File: config.mk
export PLATFORM = ihp-sg13g2
export DESIGN_NAME = int_arbiter
export DESIGN_NICKNAME = d
export VERILOG_FILES = /design/src/rtl/int_arbiter.sv
export SDC_FILE = /design/constraint.sdc
export NUM_CORES = 1
export LEC_CHECK = 0
export ABC_AREA = 1
export BUFFER_PORTS_ARGS = -buffer_cell sg13g2_buf_1
export CAP_MARGIN = 10
export CORE_AREA = 35 35 98 101
export CTS_BUF_LIST = sg13g2_buf_8
export CTS_CLUSTER_DIAMETER = 80
export DETAILED_ROUTE_END_ITERATION = 6
export DIE_AREA = 0 0 133 136
export HOLD_SLACK_MARGIN = 0.03
export PLACE_DENSITY = 0.72
export SETUP_SLACK_MARGIN = 0.15
export SLEW_MARGIN = 20
export SYNTH_ARGS = -nofsm -noshare
export SYNTH_HDL_FRONTEND = slang
export SYNTH_SLANG_ARGS = --single-unit
File: constraint.sdc
create_clock -name clk_i -period 1.2 [get_ports clk_i]
set_input_delay 0.24 -clock clk_i [delete_from_list [all_inputs] [get_ports clk_i]]
set_output_delay 0.24 -clock clk_i [all_outputs]
set_load 0.02 [all_outputs]
File: src/rtl/int_arbiter.sv
// Fixed-priority interrupt arbiter: lowest eligible index wins, IDLE/PENDING/ACK handshake with the CPU.
// Optional macro INT_ARBITER_NEST_EN allows higher-priority sources to preempt in-service ones.
module int_arbiter #(
    parameter int NUM_INT = 8,
    parameter int VEC_W   = 5
) (
    input  logic               clk_i,
    input  logic               rst_i,
    input  logic [NUM_INT-1:0] int_i,
    output logic [NUM_INT-1:0] int_ack_o,
    input  logic [NUM_INT-1:0] int_en_i,
    input  logic               gie_i,
    output logic               irq_o,
    output logic [VEC_W-1:0]   vector_o,
    input  logic               cpu_ack_i,
    input  logic               reti_i,
    output logic [NUM_INT-1:0] isr_o
);

    typedef enum logic [1:0] {IDLE, PENDING, ACK} state_t;

    state_t             state_q, state_d;
    logic [VEC_W-1:0]   vec_q, vec_d;
    logic [NUM_INT-1:0] isr_q, isr_d;
    logic [NUM_INT-1:0] isr_low;
    logic [NUM_INT-1:0] unblocked;
    logic [NUM_INT-1:0] eligible;
    logic [NUM_INT-1:0] vec_oh;

    function automatic logic [VEC_W-1:0] lowest_idx(input logic [NUM_INT-1:0] v);
        logic [VEC_W-1:0] idx;
        idx = '0;
        for (int i = NUM_INT - 1; i >= 0; i--) begin
            if (v[i]) idx = VEC_W'(i);
        end
        return idx;
    endfunction

    // Isolate the lowest set in-service bit (highest-priority active handler).
    assign isr_low = isr_q & (~isr_q + NUM_INT'(1));

`ifdef INT_ARBITER_NEST_EN
    assign unblocked = (isr_q == '0) ? '1 : (isr_low - NUM_INT'(1));
`else
    assign unblocked = (isr_q == '0) ? '1 : '0;
`endif

    assign eligible = int_i & int_en_i & {NUM_INT{gie_i}} & unblocked;
    assign vec_oh   = NUM_INT'(1) << vec_q;

    always_comb begin
        state_d = state_q;
        vec_d   = vec_q;
        isr_d   = isr_q;
        if (reti_i) isr_d = isr_q & ~isr_low;
        case (state_q)
            IDLE: begin
                if (|eligible) begin
                    state_d = PENDING;
                    vec_d   = lowest_idx(eligible);
                end
            end
            PENDING: begin
                // CPU acceptance beats a simultaneous withdrawal of the source.
                if (cpu_ack_i) begin
                    state_d = ACK;
                    isr_d   = isr_d | vec_oh;
                end else if (!(|(eligible & vec_oh))) begin
                    state_d = IDLE;
                end
            end
            ACK:     state_d = IDLE;
            default: state_d = IDLE;
        endcase
    end

    always_ff @(posedge clk_i or negedge rst_i) begin
        if (!rst_i) begin
            state_q <= IDLE;
            vec_q   <= '0;
            isr_q   <= '0;
        end else begin
            state_q <= state_d;
            vec_q   <= vec_d;
            isr_q   <= isr_d;
        end
    end

    assign irq_o     = (state_q == PENDING);
    assign int_ack_o = (state_q == ACK) ? vec_oh : '0;
    assign vector_o  = vec_q;
    assign isr_o     = isr_q;

endmodule
Word level (Yosys, flattened, before mapping). Cells that the tools add are included.

$add $sub $neg: 1. Multiply operators: 0. Div/mod/pow operators: 0. $lt $le $gt $ge: 0. Eq/ne operators: 4. Shift-type cells: 1. Mux-type cells: 17. Bitwise gates (word level): 9. Reduce and logical (&&, ||, !) cells: 6.

Operator list (count): AND 8 bit (6); two-way mux 8 bit (5); two-way mux 5 bit (7); inverter 8 bit (2); OR reduction 8 bit (2); adder 8 x 1 -> 8 bit, second input constant (1); zero test 8 bit (1); bitwise OR 8 bit (1); left shift 1 x 5 -> 8 bit, first input constant (1); two-way mux 2 bit (3); one-hot mux 2 bit (2 select lines) (1); AND reduction 2 bit (2); two-way mux 3 bit (1); != test 3 bit, second input constant (1); == test 2 x 1 -> 1 bit, second input constant (1); == test 2 bit, second input constant (1); zero test 2 bit (1); != test 2 bit, second input constant (1).

Register bits after elaboration: 15. Latch bits: 0. RAM bits: 0. ROM bits: 0. Input bits: 21. Logic and storage cells: 41. Memories kept: 0.

Logic depth before layout (Yosys ltp). Gate-level depths: netlist of run 1.

Word-level depth: 11. Mapped depth: 13.

Worst setup path before layout of run 1. No wires, ideal clock.

Path type: reg-to-reg. From: register isr_q[1] (netlist: isr_o[1]). To: register vec_q[0] (netlist: vector_o[0]). Library setup time: 0.118 ns. Data arrival time: 0.904 ns. Setup slack: 0.178 ns. Stages on the path, launching flop included: 11. Buffers on the path: 0. Period minus slack after synthesis: 1.022 ns. Cell sequence: dfrbpq_1 -> nor2_2 -> nand2_2 -> nor2b_2 -> nand2_2 -> a21oi_2 -> nand2b_2 -> nand2_1 -> a21oi_2 -> nand2_1 -> nand2_1.

Longest elaborated chain between the ends: 11. Elaborated cells on any way between the ends: 13. Those cells by class: mux: 9; bitwise: 1; reduce/logical: 3.

RTL lines: start, declared (line 24) `logic [NUM_INT-1:0] isr_q, isr_d;`; start signal, assigned (line 85) `isr_q <= isr_d;`; zero test 8 bit * (line 45) `assign unblocked = (isr_q == '0) ? '1 : '0;`; two-way mux 8 bit * (line 45); AND 8 bit * (line 48) `assign eligible = int_i & int_en_i & {NUM_INT{gie_i}} & unblocked;`; two-way mux 3 bit (line 34) `if (v[i]) idx = VEC_W'(i);`; two-way mux 5 bit (7 in series) (line 34); end signal, assigned (line 84) `vec_q <= vec_d;`; end, declared (line 23) `logic [VEC_W-1:0] vec_q, vec_d;`.

Mark *: on every way between the ends. The rest lies on a longest branch, timed or not. A chain may end at the register's enable or synchronous reset.

Worst setup path after layout of run 1.
From: register isr_q[5] (netlist: isr_o[5]). To: register state_q[0].

Longest elaborated chain between the ends: 7. Elaborated cells on any way between the ends: 9. Those cells by class: eq/ne: 2; mux: 1; bitwise: 2; reduce/logical: 4.

RTL lines: zero test 8 bit * (line 45); two-way mux 8 bit * (line 45); AND 8 bit * (line 48); AND 8 bit (line 68) `end else if (!(|(eligible & vec_oh))) begin`; OR reduction 8 bit (line 68); != test 3 bit (no line); AND reduction 2 bit (no line) *; end signal, assigned (line 83) `state_q <= state_d;`; end, declared (line 22) `state_t state_q, state_d;`.

Marks and branches as above.

==> metrics.txt, run 1 <==
status finished, final reports clean; Switching Power 0.744 mW; Die H 136 um; syn avg cell area roughly 12 um^2; GRT overflow 0; Die X between 100 and 150 um; RSZ-0062 raised after global routing true; number of hold buffers added after cts 0; CP Max Fanout 6; DP Area slightly below 0.002 mm^2; # rows 16; Crit. End Element register; final setup fails 0; Final Skew about 0.0037 ns; placed cells 183; Rel. slew slack between 90% and 100%; TAP cells 0; clk root buf buf_8; Fill cells ~230; # diodes 0; switching part of the total between 30% and 40%; share of cells above drive strength 1 25.9%; post-route setup slack 0.101 ns; Slew @ Worst Pin 0.241 ns; area share of the largest cell type after synthesis 37.9%; Final Hold Fails 0; Pre-Repair DR Iteration Count 4; yosys warns 1; xor/xnor cell area share of the yosys netlist 0%; min-delay worst type register to register; H-tree Lvls 1; largest net degree at the start of global routing 9; main flop type after synthesis dfrbpq_1; Total Power 1.99 mW; post-route cell area 0.00229 mm^2; clk slew on worst S/H paths 0.03 ns; largest family of logic cells by synthesized area simple AND/OR/NAND/NOR gates; routability cong. approximately 0.5; Bufs on Longest Clock Path 2; cell area power density roughly 870 mW/mm^2; Mapped Area 0.00168 mm^2; Post-DP HPWL roughly 4200 um; max-fanout violation count 0; share of synthesized area spent on multiplexers 0%; Slew Viols, Final 0; gr usage total under 10%; CTS buffer count 3; combinational power share 42.6%; Top Ports 43; cell type with the largest total area after synthesis dfrbpq_1; crit path DAT 1.10 ns; Port Buffers 40; Area contributors post-synth dfrbpq_1 (38%), nand2_1 (15%), o21ai_1 (10%); period utilisation layout 91.6%; minimum clock period roughly 1.1 ns; Data required, critical path roughly 1.2 ns; via/cell ratio 5.47; post-place setup slack 0.0280 ns; Simple-Gate Fraction of Synth Area 40.2%; Area Overhead vs Synth 36.3%; crit path kind register to register; DR iter-0 viols 38; Internal Power between 1 and 1.5 mW; die area 0.0181 mm^2; leakage 104 nW; initial antenna violation count 0; CTS tree done; post-route ant nets 0; initial core utilization 44.1%; clock power share between 10% and 20%; Layout Nets 227; first-pass GRT wire length 7100 um; vias in the first global route roughly 1.0k; fmax about 910 MHz; total number of vias 1,121; number of max-cap violations 0; Post-Synthesis Cells 142; Routed WL 5240 um; clock sinks 13; Core ar. approximately 0.0038 mm^2; startpoint types register; Skew-Pair Late Insertion Delay 0.13 ns; complex-gate fraction of the synthesized area 12.6%; share of power burned in registers 42.5%; maximum vdd drop 7.52 mV; post-synthesis sequential area ratio between 30 and 40%; # DRC 0; library cells used by synthesis 19; Layout Cells excl Fill 205; Yosys reg bits 13; drt wl/cell 25.6 um
## layout make-up
cell class	instances	area [um^2]	area share, %
clock buffers	3	70.8	3.09
clock inverters	1	5.44	0.238
inverters	24	143	6.26
multi-input cells	102	953	41.6
flip-flops and latches	13	653	28.5
tie cells	2	14.5	0.634
repair buffers	60	448	19.6
## Yosys cell counts (3+ instances only)
master    instances
dfrbpq_1         13
inv_1            23
nand2_1          35
nand2_2           3
nand3_1           3
nor2_1           15
nor2_2            6
nor3_1           10
o21ai_1          19
## state kept, by name, indices dropped and copies added, names as in the netlist
signal,cells
isr_o,8
state_q,2
vector_o,3
## per-stage QoR
step / setup TNS, ns / util, % / hold WS, ns
after floorplan: 0 / - / 0.334
after global placement: 0 / 52.0 / 0.305
after detailed placement: 0 / 52.0 / 0.320
after CTS: 0 / 56.7 / 0.314
after global routing: -0.0137 / 60.2 / 0.329
final: 0 / 60.2 / 0.320
## cell usage in the layout (no fill, tap or decap), drive strengths merged
master	instances
tielo	2
dfrbpq	13
a21oi	2
nand4	2
nand2b	3
a22oi	1
buf	63
nand2	38
nor2	21
nor3	11
nor2b	2
o21ai	19
nand3	3
inv	25
## power groups by stage
stage                     Sequential, mW  Clock, mW  Combinational (mW)
final                              0.847      0.296               0.848
after global placement             0.822          0               0.663
after global routing               0.860      0.314               0.930
after floorplan                    0.858          0               0.433
after detailed placement           0.829          0               0.677
after CTS                          0.833      0.298               0.737
## final timing paths
kind	start	endpoint	slack (ns)	cells after the start
hold reg to reg	isr_o[5]$_DFF_PN0_	isr_o[5]$_DFF_PN0_	0.32	2
hold / removal	isr_o[5]$_DFF_PN0_	isr_o[5]$_DFF_PN0_	0.32	2
max in group asynchronous	rst_i	isr_o[6]$_DFF_PN0_	0.58	2
min in group asynchronous	rst_i	vector_o[1]$_DFFE_PN0P_	0.41	1
setup reg to reg	isr_o[5]$_DFF_PN0_	state_q[0]$_DFFE_PN0P_	0.10	10
setup / recovery	isr_o[5]$_DFF_PN0_	state_q[0]$_DFFE_PN0P_	0.10	10
## per-layer routing
metal   global-route usage (%)  vias up  part of all wire (%)  wire length (um)
Metal1                       -      578                     -                 -
Metal2                    9.28      485                    53              2800
Metal3                    5.63       58                    42              2180
Metal5                       0        -                     0                 0
Metal4                       0        0                   5.1               268
## critical path, stage by stage (launching register included)
cell and delay, ns:
dfrbpq_2 0.20, nor2_2 0.06, nor2b_2 0.13, nand2_2 0.13, nor2_2 0.11, inv_2 0.05, o21ai_1 0.10, nor2_1 0.06
nand2_1 0.05, nand2_1 0.05, nand2_1 0.04
## cells by family (layout without fill, tap and decap cells)
kind of cell	after synthesis	after routing
DFF	13	13
and+or+nand+nor	80	80
other	1	2
buffers and inverters	26	88
AOI/OAI and AO/OA	22	22
## what timing repair did
| item | in CTS | in global routing |
|---|---|---|
| pin swaps | 12 | 7 |
| setup endpoints to repair | 11 | 14 |
| resized for setup | 17 | 16 |
| setup buffers | 9 | 9 |
Power figures use the tool's default switching activity.
==> run 2: changes to the inputs <==
--- a/config.mk
+++ b/config.mk
@@ -14,7 +14,7 @@
 export DETAILED_ROUTE_END_ITERATION = 6
 export DIE_AREA = 0 0 133 136
 export HOLD_SLACK_MARGIN = 0.03
-export PLACE_DENSITY = 0.72
+export PLACE_DENSITY = 0.82
 export SETUP_SLACK_MARGIN = 0.15
 export SLEW_MARGIN = 20
 export SYNTH_ARGS = -nofsm -noshare
==> metrics.txt, run 2 (synthesized netlist as in run 1, its figures left out) <==
Final Hold Fails 0 (unchanged); Core ar. 0.00380 mm^2 (unchanged); # rows 16 (unchanged); Worst Setup SP isr_o[1]$_DFF_PN0_; total number of vias 1,077 (-3.9%); CP Max Fanout 6 (unchanged); crit path kind register to register; Top Ports 43 (unchanged); initial core utilization 44.1% (unchanged); Slew @ Worst Pin 0.229 ns (-0.0120 ns); DR WL Metal3 1970 um (-9.5%); Routed WL 5040 um (-3.8%); vias in the first global route 1,026 (-2.0%); gr usage total 3.76% (+0.14 points); clock sinks 13 (unchanged); share of cells above drive strength 1 22.9% (-3.0 points); max-fanout violation count 0 (unchanged); Pre-Repair DR Iteration Count 4 (unchanged); Port Buffers 40 (unchanged); leakage 107 nW (+2.5%); startpoint types register; # DRC 0 (unchanged); drt wl/cell 25.1 um (-1.9%); Critical R2R Capture vector_o[0]$_DFFE_PN0P_; Internal Power 1.22 mW (-2.3%); worst hold margin 0.328 ns (+0.00762 ns); first-pass GRT wire length 7320 um (+3.1%); post-route cell area 0.00223 mm^2 (-2.5%); FF-to-FF setup slack 0.1 ns (about the same); DR iter-0 viols 68 (+79%); status finished, final reports clean; # diodes 0 (unchanged); Metal4 wire length 208 um (-22%); most frequent cells in the layout buf_1 (49), nand2_1 (31), inv_1 (21), o21ai_1 (19), nor2_1 (15); DP Area 0.00197 mm^2 (-0.37%); post-layout util 58.7% (-1.5 points); minimum clock period 1.10 ns (+0.00547 ns); maximum vdd drop 6.63 mV (-12%); period utilisation layout 92.0% (+0.46 points); TAP cells 0 (unchanged); H-tree Lvls 1 (unchanged); switching part of the total 36.9% (-0.46 points); number of flip-flops under the largest register name 8 (unchanged); clock power share 15.2% (+0.3 points); fmax 905 MHz (-0.50%); Data required, critical path 1.21 ns (about the same); via/cell ratio 5.36 (-2.0%); clk slew on worst S/H paths 0.03 ns (about the same); FF-to-FF path depth 13 (+3); routability cong. 0.497 (-2.0%); final setup fails 0 (unchanged); DRT Metal2 WL 2860 um (+2.4%); reg-to-reg startpoint isr_o[1]$_DFF_PN0_; Crit. End Element register; post-route setup slack 0.0954 ns (-0.00547 ns); Area Overhead vs Synth 33.0%; number of max-cap violations 0 (unchanged); die area 0.0181 mm^2 (unchanged); CTS tree done; Switching Power 0.713 mW (-4.2%); Layout Nets 223 (-1.8%); cell area power density 865 mW/mm^2 (-0.60%); share of power burned in registers 43.6% (+1.1 points); Slew Viols, Final 0 (unchanged); clk root buf buf_8; Die X 133 um (unchanged); Rel. slew slack 90.8% (+0.48 points); Skew-Pair Late Insertion Delay 0.13 ns (about the same); Final Skew 0.00169 ns (-0.00206 ns); number of hold buffers added after cts 0 (unchanged); setup TNS 0 ns (unchanged); GRT overflow 0 (unchanged); hold depth 2 (unchanged); CTS buffer count 3 (unchanged); Worst Hold End isr_o[1]$_DFF_PN0_; Post-DP HPWL 3960 um (-5.0%); Die H 136 um (unchanged); RSZ-0062 raised after global routing true; post-place setup slack 0.0263 ns (-0.00171 ns); Bufs on Longest Clock Path 2 (unchanged); crit path DAT 1.12 ns (+0.02 ns); combinational power share 41.2% (-1.4 points); min-delay worst type register to register; largest net degree at the start of global routing 9 (unchanged); most common cell after layout, fill and taps aside buf_1; hold path start isr_o[1]$_DFF_PN0_; initial antenna violation count 0 (unchanged); post-route ant nets 0 (unchanged)
==> run 2: changes by cell type in the layout (fill, tap and decap cells not counted) <==
cell     change
buf_1        -4
inv_1        +3
inv_2        -3
nand2_1      +2
nand2_2      -2
nor3_1       +2
nor3_2       -2
==> run 2: worst max path at each step <==
| stage | to | slack (ns) |
|---|---|---|
| after floorplan | vector_o[0]$_DFFE_PN0P_ | 0.18 |
| after global placement | vector_o[1]$_DFFE_PN0P_ | 0.05 |
| after detailed placement | vector_o[1]$_DFFE_PN0P_ | 0.03 |
| after CTS | vector_o[1]$_DFFE_PN0P_ | 0.12 |
| after global routing | vector_o[0]$_DFFE_PN0P_ | 0.008 |
| final | vector_o[0]$_DFFE_PN0P_ | 0.1 |
==> run 2: cell type report <==
type / count / area, um^2
multi-input cells: 102 / 931
flip-flops and latches: 13 / 653
fillers: 228 / 1570
repair buffers: 56 / 419
inverters: 24 / 138
tie cells: 2 / 14.5
clock buffers: 3 / 70.8
clock inverters: 1 / 5.44
==> run 2: per-stage QoR <==
stage,cells,power [mW]
2_1_floorplan,143,1.29
3_3_place_gp,182,1.49
3_5_place_dp,182,1.50
4_1_cts,195,1.88
5_1_grt,201,2.05
6_report,201,1.93
==> run 2: metal layers <==
layer	vias up	track usage, %	part of all wire (%)
Metal1	571	-	-
Metal2	468	10.2	57
Metal3	38	5.39	39
Metal4	0	0	4.1
Metal5	-	0	0
==> run 2: timing repair <==
action | CTS | global route
setup buffers | 9 | 6
endpoints found under the hold margin | 0 | 0
pin swaps | 5 | 5
resized for setup | 22 | 4
endpoints found under the setup margin | 13 | 14
==> run 2: critical path, stage by stage (launching register included) <==
cell and delay [ns]:
dfrbpq_2 0.20, nor2_2 0.08, nand2_2 0.06, nor2b_2 0.07
nand2_2 0.12, nor2_2 0.10, inv_2 0.04, nand2_1 0.04
nand2_1 0.05, nand2_1 0.05, nand2_2 0.06, nand2_2 0.04
nand2_1 0.05, nand2_1 0.03
==> run 2: power by group through the flow <==
stage / combinational, mW / sequential [mW] / clock (mW)
6_report: 0.796 / 0.841 / 0.294
5_1_grt: 0.883 / 0.849 / 0.316
4_1_cts: 0.745 / 0.834 / 0.300
3_5_place_dp: 0.667 / 0.828 / 0
3_3_place_gp: 0.662 / 0.826 / 0
2_1_floorplan: 0.433 / 0.858 / 0
==> run 3: changes to the inputs <==
--- a/config.mk
+++ b/config.mk
@@ -8,13 +8,15 @@
 export ABC_AREA = 1
 export BUFFER_PORTS_ARGS = -buffer_cell sg13g2_buf_1
 export CAP_MARGIN = 10
-export CORE_AREA = 35 35 98 101
+export CELL_PAD_IN_SITES_DETAIL_PLACEMENT = 2
+export CELL_PAD_IN_SITES_GLOBAL_PLACEMENT = 2
+export CORE_MARGIN = 35
+export CORE_UTILIZATION = 28
 export CTS_BUF_LIST = sg13g2_buf_8
 export CTS_CLUSTER_DIAMETER = 80
 export DETAILED_ROUTE_END_ITERATION = 6
-export DIE_AREA = 0 0 133 136
 export HOLD_SLACK_MARGIN = 0.03
-export PLACE_DENSITY = 0.82
+export PLACE_DENSITY = 0.92
 export SETUP_SLACK_MARGIN = 0.15
 export SLEW_MARGIN = 20
 export SYNTH_ARGS = -nofsm -noshare
==> metrics.txt, run 3 (synthesized netlist as in run 1, its figures left out) <==
number of hold buffers added after cts 0 (unchanged); total number of vias 1,166 (+8.3%); post-route setup slack -0.0227 ns (-0.118 ns); Port Buffers 40 (unchanged); clk root buf buf_8; share of cells above drive strength 1 28.0% (+5.1 points); CTS tree done; Metal3 usage 5.43% (+0.033 points); Final Skew 0.000726 ns (-0.000961 ns); Register Area 651 um^2 (-0.28%); max-fanout violation count 0 (unchanged); TAP cells 0 (unchanged); Area Overhead vs Synth 40.4%; GRT overflow 0 (unchanged); first-pass GRT wire length 9390 um (+28%); crit path DAT 1.22 ns (+0.10 ns); clock sinks 13 (unchanged); clk slew on worst S/H paths 0.03 ns (about the same); minimum clock period 1.22 ns (+0.118 ns); Core ar. 0.00555 mm^2 (+46%); period utilisation layout 102% (+9.8 points); maximum vdd drop 7.50 mV (+13%); post-layout util 42.5% (-16 points); number of flip-flops under the largest register name 8 (unchanged); FF-to-FF setup slack -0.02 ns (-0.12 ns); hold path start vector_o[1]$_DFFE_PN0P_; die area 0.0217 mm^2 (+20%); post-route cell area 0.00236 mm^2 (+5.6%); Slew @ Worst Pin 0.276 ns (+0.0464 ns); drt wl/cell 33.2 um (+32%); Top Ports 43 (unchanged); startpoint types register; Post-DP HPWL 4970 um (+26%); Bufs on Longest Clock Path 2 (unchanged); CP Max Fanout 4 (-2); initial core utilization 30.2% (-14 points); Metal2 Use GR 10.9% (+0.68 points); Pre-Repair DR Iteration Count 4 (unchanged); Die X 147 um (+11%); cell area power density 889 mW/mm^2 (+2.8%); Crit. End Element register; via/cell ratio 5.63 (+5.1%); area of the multi-input gates 978 um^2 (+5.1%); FF-to-FF path depth 9 (-4); reg-to-reg startpoint isr_o[0]$_DFF_PN0_; DR iter-0 viols 65 (-4.4%); H-tree Lvls 1 (unchanged); Rel. slew slack 89.0% (-1.8 points); Die H 147 um (+8.4%); global-route Metal4 utilization 0% (unchanged); DP Area 0.00199 mm^2 (+1.1%); # diodes 0 (unchanged); most frequent cells in the layout buf_1 (54), nand2_1 (30), o21ai_1 (19), inv_1 (18), nor2_1 (11); initial antenna violation count 0 (unchanged); Worst Hold End vector_o[1]$_DFFE_PN0P_; Slew Viols, Final 0 (unchanged); # rows 19 (+3); Layout Nets 229 (+2.7%); Skew-Pair Late Insertion Delay 0.13 ns (about the same); final setup fails 3 (+3); largest net degree at the start of global routing 9 (unchanged); Total Power 2.10 mW (+8.6%); Routed WL 6870 um (+36%); GRT Max-Usage Layer Metal2; CTS buffer count 3 (unchanged); RSZ-0062 raised after global routing true; status finished with violations; hold depth 2 (unchanged); routability cong. 0.508 (+2.1%); leakage 204 nW (+91%); most common cell after layout, fill and taps aside buf_1; fmax 818 MHz (-9.7%); min-delay worst type register to register; Critical R2R Capture vector_o[1]$_DFFE_PN0P_; Data required, critical path 1.19 ns (-0.02 ns); Fill cells 410 (+80%); failing checks setup timing; # DRC 0 (unchanged); vias in the first global route 1,188 (+16%); Final Hold Fails 0 (unchanged); post-route ant nets 0 (unchanged); crit path kind register to register; gr usage total 3.94% (+0.18 points); number of max-cap violations 0 (unchanged)
-- run 3: cell count changes in the layout (fill, tap and decap cells not counted), sizes merged --
cell  change
buf       +6
-- run 3: critical path, stage by stage, from the launching register on --
cell and delay (ns):
dfrbpq_2 0.19, nor2_2 0.09, buf_1 0.09, nand3_1 0.10, nor2b_2 0.11, buf_8 0.10
o21ai_1 0.08, nand2_2 0.08, o21ai_1 0.12, o21ai_1 0.12
-- run 3: cell type report --
cell class	count	share of cell area (%)
tie	2	0.616
clock buffer	3	3.00
timing repair buffer	62	20.9
inverter	24	6.08
sequential	13	27.6
multi-input combinational	102	41.5
clock inverter	1	0.231
-- run 3: timing repair --
action                     4_1_cts  5_1_grt
pin swaps                        9        6
resized for setup               30        8
setup buffers                   12        6
setup endpoints to repair       12       15
-- run 3: report_power, final --
| part | switching (mW) | internal (mW) |
|---|---|---|
| Combinational | 0.621 | 0.336 |
| Sequential | 0.0823 | 0.755 |
| Clock | 0.114 | 0.187 |
-- run 3: stage by stage --
step / setup slack [ns] / setup TNS, ns / hold WS [ns] / instances
floorplan: 0.178 / 0 / 0.334 / 143
global placement: 0.0316 / 0 / 0.311 / 185
detailed placement: -0.0416 / -0.0857 / 0.314 / 185
CTS: 0.0476 / 0 / 0.321 / 201
global route: -0.0999 / -0.316 / 0.354 / 207
finish: -0.0227 / -0.0525 / 0.336 / 207
-- run 3: how the worst max path moves through the flow --
stage                             from                 endpoint  cells after the start
finish              isr_o[0]$_DFF_PN0_  vector_o[1]$_DFFE_PN0P_                      9
global route        isr_o[0]$_DFF_PN0_   state_q[0]$_DFFE_PN0P_                     11
CTS                 isr_o[7]$_DFF_PN0_  vector_o[1]$_DFFE_PN0P_                      8
detailed placement               gie_i  vector_o[0]$_DFFE_PN0P_                     13
global placement                 gie_i  vector_o[0]$_DFFE_PN0P_                     13
floorplan           isr_o[1]$_DFF_PN0_  vector_o[0]$_DFFE_PN0P_                     10
-- run 3: metal layers --
metal / part of all wire [%] / routed length, um
Metal4: 2.9 / 199
Metal2: 61 / 4160
Metal3: 36 / 2500
Metal5: 0 / 0
